===== config.mk =====
export PLATFORM = ihp-sg13g2
export DESIGN_NAME = mxint8_block_packer
export DESIGN_NICKNAME = d
export VERILOG_FILES = /design/src/rtl/mx_pkg.sv /design/src/rtl/mxint8_block_packer_elem_round.sv /design/src/rtl/mxint8_block_packer.sv
export SDC_FILE = /design/constraint.sdc
export NUM_CORES = 2
export LEC_CHECK = 0
export BUFFER_PORTS_ARGS = -buffer_cell sg13g2_buf_2
export CAP_MARGIN = 20
export CORE_MARGIN = 25
export CORE_UTILIZATION = 65
export DETAILED_ROUTE_END_ITERATION = 16
export PLACE_DENSITY = 0.93
export SYNTH_ARGS = -nofsm -noshare
export SYNTH_HDL_FRONTEND = slang
export SYNTH_SLANG_ARGS = --single-unit

===== constraint.sdc =====
create_clock -name clk -period 5.1 [get_ports clk]
set_clock_uncertainty 0.2 [all_clocks]
set_input_delay 0.51 -clock clk [delete_from_list [all_inputs] [get_ports clk]]
set_output_delay 0.51 -clock clk [all_outputs]
set_load 0.03 [all_outputs]

===== src/rtl/mx_pkg.sv =====
// mx_pkg: shared MXINT8 widths, E8M0/int8 code points and packer state encoding.
package mx_pkg;
   localparam int SCALE_WIDTH = 8;
   localparam int MXINT8_ELEMENT_WIDTH = 8;
   localparam int BLOCK_SIZE = 32;
   localparam logic [7:0] E8M0_NAN = 8'hFF;
   localparam logic [7:0] E8M0_MAX = 8'hFE;
   localparam logic signed [7:0] MXINT8_MAX = 8'sd127;
   localparam logic [7:0] MXINT8_UNUSED = 8'h80;
   typedef enum logic [1:0] {COLLECT, NORM, EMIT} t_packer_state;
endpackage


===== src/rtl/mxint8_block_packer_elem_round.sv =====
// mxint8_elem_round: arithmetic right shift with round-half-away-from-zero, saturated to [-127,127].
module mxint8_elem_round
   import mx_pkg::*;
#(
   parameter int IN_W = 10,
   parameter int SHIFT_W = 2
) (
   input  logic [IN_W-1:0]                 v,
   input  logic [SHIFT_W-1:0]              s,
   output logic [MXINT8_ELEMENT_WIDTH-1:0] q
);
   logic neg;
   logic [IN_W:0] mag;
   logic [IN_W:0] half;
   logic [IN_W:0] rnd;
   logic [7:0] sat;
   logic [7:0] res;
   always_comb begin
      neg  = v[IN_W-1];
      mag  = neg ? (~{1'b1, v} + 1'b1) : {1'b0, v};
      half = (s == '0) ? '0 : ((IN_W+1)'(1) << (s - 1'b1));
      rnd  = (mag + half) >> s;
      sat  = (rnd > (IN_W+1)'(MXINT8_MAX)) ? MXINT8_MAX : rnd[7:0];
      res  = neg ? -sat : sat;
      q    = (res == MXINT8_UNUSED) ? (res | 8'h01) : res;
   end
endmodule


===== src/rtl/mxint8_block_packer.sv =====
// mxint8_block_packer: buffers one block of widened sums, renormalises to int8 and emits a packed MXINT8 vector.
module mxint8_block_packer
   import mx_pkg::*;
#(
   parameter int BLOCK_SIZE = mx_pkg::BLOCK_SIZE,
   parameter int IN_W = 10,
   parameter int SHIFT_W = 2
) (
   input  logic                                       clk,
   input  logic                                       rst,
   input  logic                                       in_valid,
   output logic                                       in_ready,
   input  logic [IN_W-1:0]                            in_element,
   input  logic [SCALE_WIDTH-1:0]                     in_scale,
   output logic                                       out_valid,
   input  logic                                       out_ready,
   output logic [SCALE_WIDTH-1:0]                     out_scale,
   output logic [BLOCK_SIZE*MXINT8_ELEMENT_WIDTH-1:0] out_elements,
   output logic [SHIFT_W-1:0]                         out_shift
);
   localparam int CNT_W = (BLOCK_SIZE > 1) ? $clog2(BLOCK_SIZE) : 1;
   localparam int M_W = IN_W - 7;
   t_packer_state state_q, state_d;
   logic [CNT_W-1:0] cnt_q, cnt_d;
   logic [M_W-1:0] mask_q, mask_d;
   logic [SCALE_WIDTH-1:0] scale_q, scale_d;
   logic [IN_W-1:0] buf_q [BLOCK_SIZE];
   logic [IN_W-1:0] buf_d [BLOCK_SIZE];
   logic in_ready_q, in_ready_d;
   logic out_valid_q, out_valid_d;
   logic [SCALE_WIDTH-1:0] out_scale_q, out_scale_d;
   logic [BLOCK_SIZE*MXINT8_ELEMENT_WIDTH-1:0] out_elements_q, out_elements_d;
   logic [SHIFT_W-1:0] out_shift_q, out_shift_d;
   logic [SHIFT_W-1:0] shift;
   logic [8:0] sum9;
   logic last;
   logic [MXINT8_ELEMENT_WIDTH-1:0] rounded [BLOCK_SIZE];

   for (genvar g = 0; g < BLOCK_SIZE; g++) begin : g_round
      mxint8_elem_round #(.IN_W(IN_W), .SHIFT_W(SHIFT_W)) u_round (
         .v(buf_q[g]),
         .s(shift),
         .q(rounded[g])
      );
   end

   // Mask bit j flags an element whose bit 7+j differs from its sign, so s is one past the highest set bit.
   always_comb begin
      shift = '0;
      for (int j = 0; j < M_W; j++) if (mask_q[j]) shift = SHIFT_W'(j + 1);
   end

   assign sum9 = {1'b0, scale_q} + 9'(shift);
   assign last = cnt_q == CNT_W'(BLOCK_SIZE - 1);

   always_comb begin
      state_d        = state_q;
      cnt_d          = cnt_q;
      mask_d         = mask_q;
      scale_d        = scale_q;
      buf_d          = buf_q;
      in_ready_d     = in_ready_q;
      out_valid_d    = out_valid_q;
      out_scale_d    = out_scale_q;
      out_elements_d = out_elements_q;
      out_shift_d    = out_shift_q;
      if (state_q == COLLECT && in_valid) begin
         buf_d[cnt_q] = in_element;
         mask_d       = ((cnt_q == '0) ? '0 : mask_q) | (in_element[IN_W-1:7] ^ {M_W{in_element[IN_W-1]}});
         scale_d      = (cnt_q == '0) ? in_scale : scale_q;
         cnt_d        = last ? '0 : cnt_q + 1'b1;
         state_d      = last ? NORM : COLLECT;
         in_ready_d   = !last;
      end
      if (state_q == NORM) begin
         for (int i = 0; i < BLOCK_SIZE; i++) out_elements_d[8*i +: 8] = rounded[i];
         out_shift_d = shift;
         out_scale_d = (scale_q == E8M0_NAN || sum9 > {1'b0, E8M0_MAX}) ? E8M0_NAN : sum9[7:0];
         out_valid_d = 1'b1;
         state_d     = EMIT;
      end
      if (state_q == EMIT && out_ready) begin
         out_valid_d = 1'b0;
         in_ready_d  = 1'b1;
         state_d     = COLLECT;
      end
   end

   always_ff @(posedge clk) begin
      if (rst) begin
         state_q        <= COLLECT;
         cnt_q          <= '0;
         mask_q         <= '0;
         scale_q        <= '0;
         in_ready_q     <= 1'b1;
         out_valid_q    <= 1'b0;
         out_scale_q    <= '0;
         out_elements_q <= '0;
         out_shift_q    <= '0;
      end else begin
         state_q        <= state_d;
         cnt_q          <= cnt_d;
         mask_q         <= mask_d;
         scale_q        <= scale_d;
         in_ready_q     <= in_ready_d;
         out_valid_q    <= out_valid_d;
         out_scale_q    <= out_scale_d;
         out_elements_q <= out_elements_d;
         out_shift_q    <= out_shift_d;
      end
   end

   always_ff @(posedge clk) buf_q <= buf_d;

   assign in_ready     = in_ready_q;
   assign out_valid    = out_valid_q;
   assign out_scale    = out_scale_q;
   assign out_elements = out_elements_q;
   assign out_shift    = out_shift_q;
endmodule


# Word level (Yosys, flattened, before mapping)

Cells that the tools add are included.

Mux-type cells: 141
Reductions and logical operators: 12
Bitwise operators: 35
$add $sub $neg: 99
Equal/unequal tests: 36
Magnitude comparators: 35
Shifts and indexed selects: 33

Operators with widths:

| cell                  | count |
|---|---|
| $mux 8                | 65 |
| $mux 11               | 33 |
| $add 11x1->11 const B | 32 |
| $add 11x11->11        | 32 |
| $gt 11x7->1 const B   | 32 |
| $not 11->11           | 32 |
| $shr 11x2->11         | 32 |
| $bwmux 320            | 1 |
| $eq 8x8->1 const B    | 33 |
| $neg 8->8             | 32 |
| $demux 10 s5          | 1 |
| $mux 1                | 34 |
| $shl 1x2->11 const A  | 1 |
| $mux 10               | 1 |
| $add 8x2->9           | 1 |
| $gt 9x8->1 const B    | 1 |
| $mux 2                | 4 |
| $ge 6x6->1 const B    | 1 |
| $lt 6x1->1 const B    | 1 |
| $not 5->6             | 1 |
| $add 5x1->5 const B   | 1 |
| $eq 5x5->1 const B    | 1 |
| $logic_not 5->1       | 1 |
| $mux 5                | 1 |
| other kinds (14)      | 17 |

Register bits: 606
Output and inout bits: 268

# Logic depth before layout (Yosys ltp)

Depth in word-level cells: 14
Depth in mapped cells: 18
Depth with buffers taken out: 10

# By module

Synthesis repeated with hierarchy kept, for this count alone.

Cell total of the unflattened synthesis: 7778
Area, all modules: 111275.9 um^2

Modules (own cells, without submodules):

| module              | area an instance (um^2) | cells an instance | instances |
|---|---|---|---|
| mxint8_elem_round   | 2070.1                  | 179               | 32 |
| mxint8_block_packer | 45033.3                 | 2050              | 1 |

# Worst setup path after synthesis

OpenSTA, ideal clock, no wires.

Path type: register to register
Start: reg mask_q[0]
End: reg out_elements_q[142], in the netlist out_elements[142]
Arrival time: 1813 ps
Path buffers: 5
Setup time: 126 ps
Slack: 2961 ps
Cell stages (with the launch flop): 16
Clock period less this slack: 2139 ps
Data required time: 4774 ps
Cells stage by stage: dfrbpq_1 -> buf_16 -> buf_16 -> and2_1 -> a22oi_1 -> a21o_1 -> buf_2 -> a221oi_1 -> xor2_1 -> a22oi_1 -> buf_2 -> and4_1 -> buf_1 -> and3_1 -> mux2_1 -> a21oi_1

Longest elaborated chain between the ends: 12
Elaborated cells between the ends (all ways): 13
Classes of those cells: add/sub (3); order compare (1); shift (2); mux (6); reduce/logical (1)

Ends and longest elaborated chain:

| item                     | RTL line                             | RTL |
|---|---|---|
| start: declaration       | mxint8_block_packer.sv:25            | `logic [M_W-1:0] mask_q, mask_d;` |
| start signal: assignment | mxint8_block_packer.sv:103           | `mask_q <= mask_d;` |
| $mux 1 (*)               | mxint8_block_packer.sv:50            | `for (int j = 0; j < M_W; j++) if (mask_q[j]) shift = SHIFT_W'(j + 1);` |
| $mux 2 (*) (2 in a row)  | mxint8_block_packer.sv:50            |  |
| $sub 2x1->2              | mxint8_block_packer_elem_round.sv:21 | `half = (s == '0) ? '0 : ((IN_W+1)'(1) << (s - 1'b1));` |
| $shl 1x2->11             | mxint8_block_packer_elem_round.sv:21 |  |
| $mux 11                  | mxint8_block_packer_elem_round.sv:21 |  |
| $add 11x11->11           | mxint8_block_packer_elem_round.sv:22 | `rnd = (mag + half) >> s;` |
| $shr 11x2->11 (*)        | mxint8_block_packer_elem_round.sv:22 |  |
| $gt 11x7->1              | mxint8_block_packer_elem_round.sv:23 | `sat = (rnd > (IN_W+1)'(MXINT8_MAX)) ? MXINT8_MAX : rnd[7:0];` |
| $mux 8 (*)               | mxint8_block_packer_elem_round.sv:23 |  |
| $neg 8->8                | mxint8_block_packer_elem_round.sv:24 | `res = neg ? -sat : sat;` |
| $mux 8 (*)               | mxint8_block_packer_elem_round.sv:24 |  |
| end signal: assignment   | mxint8_block_packer.sv:108           | `out_elements_q <= out_elements_d;` |
| end: declaration         | mxint8_block_packer.sv:32            | `logic [BLOCK_SIZE*MXINT8_ELEMENT_WIDTH-1:0] out_elements_q, out_elements_d;` |

Mark *: on every way between the ends. The rest lies on a longest branch, timed or not.
A chain may end at the register's enable or synchronous reset.

# Final worst setup path

Start: reg mask_q[0]
End: reg out_elements_q[206], in the netlist out_elements[206]

Same word-level chain as after synthesis.

==> summary.txt <==
Status
  – Status: finished with violations
  – Violated checks: max-fanout violations

Worst hold path
  – HP Class: register to register

Power and ir drop
  – Switch Pwr: about 3.4 mW
  – P_int: 10.3 mW
  – VDD IR max: about 3700 µV
  – Pleak: approximately 3900 nW
  – Power Dens Cells: roughly 120 mW/mm²
  – Combinational share of power: 0.201
  – Sequential Power Share: 0.485
  – Clock Power Share: 0.314
  – Switching share of power: 0.249

Critical path
  – Crit Path Class: register to register
  – Kind of end point of the critical path: register
  – CP required: 5.10 ns
  – Critical Path AT: 3.53 ns
  – Startpoint types: register
  – Crit-path leading delay family: buffers and inverters
  – Crit-path max cell delay: 0.25 ns
  – CP max FO: 8
  – Slowest cell on crit path: dfrbpq_1
  – Most frequent CP cell: buf_1
  – Cells along the critical path: buf_1 > buf_1 > buf_1 > buf_1 > buf_1 > buf_1 > buf_1 > buf_1 > a21oi_1 > o21ai_1 > o21ai_1 > o21ai_1 > nand4_1 > a21oi_1 > nand4_1 > o21ai_1 > nand4_1
  – Crit path buf inv count: 8

Route
  – Routed WL: 247000 µm
  – DR iter-0 viols: between 6k and 7k
  – DRC: 0
  – Via density: 7.13
  – WL/cell: about 29 µm
  – Pre-antenna DRT Iters: 5
  – Vias: between 60k and 70k
  – DRT antenna net count: 0

Global routing
  – Largest net degree at the start of global routing: 17
  – Vias in the first global route: 54.8k
  – First-pass GRT wire length: around 380000 µm
  – Gr ovfl total: 0
  – Initial antenna violation count: 0
  – GR Util All Layers: 0.150

Cells and area
  – Diode count: 0
  – Commonest non-fill, non-tap cell in the layout: o21ai_1
  – Layout fillers: 7687
  – Synthesis-to-finish area growth: 3.89%
  – Most frequent cells in the layout: o21ai_1, nand2_1, buf_1
  – Post-route insts no fill: 8434
  – Share of layout cells above drive strength 1: 0.0558
  – Nets: roughly 8.5k

Placement
  – Placed Cells: approximately 8.3k
  – Detailed Place HPWL: between 150000 and 200000 µm
  – Number of port buffers: 289
  – GPL Wtd Cong: 0.542

STA
  – Slew @ Worst Pin: around 0.85 ns
  – RSZ-0062 raised after global routing: no
  – Tmin final: 3.53 ns
  – Relative max-transition margin: 0.660
  – Fmax: 0.284 GHz
  – Fin crit share: 0.691
  – Final setup viols: 0
  – Setup_tns: 0 ns
  – Final Slew Violations: 0
  – Max-fanout violation count: 1
  – Final Hold Vio Count: 0

Synthesis
  – Mux cell area share after synthesis: 0.0741
  – Largest family of logic cells by synthesized area: simple AND/OR/NAND/NOR gates
  – XOR/XNOR Fraction of Synth Area: 0.0546
  – Ys Warns: 1
  – Yosys cell types: 41
  – Post-synthesis compound-gate area fraction: 0.197
  – Mean Syn Cell Area: 13.2 µm²
  – Simple-gate share of the synthesized area: 0.264
  – Syn Inst Count: 8022
  – Main synth FF type: dfrbpq_1
  – Mapped Area: 0.106 mm²
  – Seq/Total Area, Yosys: 0.281
  – Synth Register Bits: 605

CTS
  – Setup Fix Bufs, Post-CTS: 0
  – CTS Hold Bufs: 0
  – CTS Root Cell: buf_16
  – CTS tree: built
  – Reg clk slew, reported paths: 0.03 ns
  – Skew-Pair Late Insertion Delay: 0.35 ns
  – CTS resizes: 0
  – CTS Sinks: 605
  – CTS Buffer Depth: 3
  – H-tree depth: 4
  – Num CTS Buffers: 93

Die
  – # Taps: 0
  – Initial Utilization: 0.655
  – Die width: 453 µm
  – Die Ht: 453 µm
  – Ports: 290
  – # rows: roughly 110
  – Full die area: ~0.2 mm²
  – Core Region: 0.161 mm²

Job
  – Max-cap violations: 0
-- cell families after synthesis --
group	Yosys count
compound gates	2017
xor+xnor	397
buf+inv	1490
flops	605
mux	431
other cells	1
simple gates	3081
-- sequential cells by signal, summed over array words and instances (netlist names), 2 cells and up --
signal / cells
scale_q: 8
out_scale: 8
state_q: 2
out_elements: 256
cnt_q: 5
out_shift: 2
buf_q: 320
mask_q: 2
-- synthesized netlist by cell type (all sizes together), types with 88 or more instances --
cell type     n  area (µm²)
a21o        152        1930
a21oi       554        5070
a221oi      290        4210
a22oi       193        2090
and2        252        2290
buf        1327       12800
dfrbpq      605       29600
inv         163         927
mux2        431        7820
nand2       791        5760
nand2b      155        1410
nand3       323        2930
nand3b       88        1120
nand4       104        1130
nor2        506        3710
nor2b       111        1010
nor3        284        2720
nor4        101        1260
o21ai       828        7510
or3          96        1220
xnor2       257        3730
xor2        140        2030
-- worst min-delay path, cell delays in order, from the launching register on --
cell and delay (ns):
dfrbpq_1 0.17, nand2_1 0.04, o21ai_1 0.04
-- layer usage --
| metal | share of wire | wire length (µm) | up-vias | global-route usage |
|---|---|---|---|---|
| Metal1 | - | - | 28400 | - |
| Metal2 | 0.48 | 119000 | 27400 | 0.388 |
| Metal3 | 0.40 | 99300 | 4268 | 0.213 |
| Metal4 | 0.11 | 27700 | 68 | 0.0180 |
| Metal5 | 0.0016 | 391 | - | 0 |
-- stage by stage --
| step | power [mW] | cell area (µm²) | util | hold slack, ns | worst slack, ns |
|---|---|---|---|---|---|
| final | 13.7 | 110000 | 0.681 | 0.0800 | 1.57 |
| after detailed placement | 9.32 | 105000 | 0.653 | 0.0753 | 1.67 |
| after global placement | 9.19 | 105000 | 0.653 | 0.0723 | 1.88 |
| after CTS | 13.6 | 110000 | 0.681 | 0.0227 | 1.63 |
| after floorplan | 9.06 | 110000 | - | 0.0876 | 2.96 |
| after global routing | 14.1 | 110000 | 0.681 | 0.0432 | 1.23 |
-- area by class of cell --
type / count / area [µm²] / share of cell area
Clock buffer: 98 / 4420 / 0.0403
Inverter: 163 / 927 / 0.00845
Multi-Input combinational cell: 5926 / 62300 / 0.568
Sequential cell: 605 / 29600 / 0.270
Tie cell: 605 / 4390 / 0.0400
Timing Repair Buffer: 1037 / 8060 / 0.0735
-- power by group through the flow --
| stage | registers [mW] | clock network, mW | logic (mW) |
|---|---|---|---|
| floorplan | 6.58 | 0 | 2.48 |
| global placement | 6.68 | 0 | 2.51 |
| detailed placement | 6.69 | 0 | 2.63 |
| CTS | 6.64 | 4.30 | 2.66 |
| global route | 6.66 | 4.48 | 3.00 |
| finish | 6.65 | 4.31 | 2.75 |
-- worst paths after layout --
kind	from	to	slack [ns]	depth (start not counted)
setup / recovery	mask_q[0]	out_elements[206]	1.57	17
hold / removal	out_elements[75]	out_elements[75]	0.08	2
setup reg to reg	mask_q[0]	out_elements[206]	1.57	17
hold reg to reg	out_elements[75]	out_elements[75]	0.08	2
Note: power is estimated with default switching activity, not from simulation.
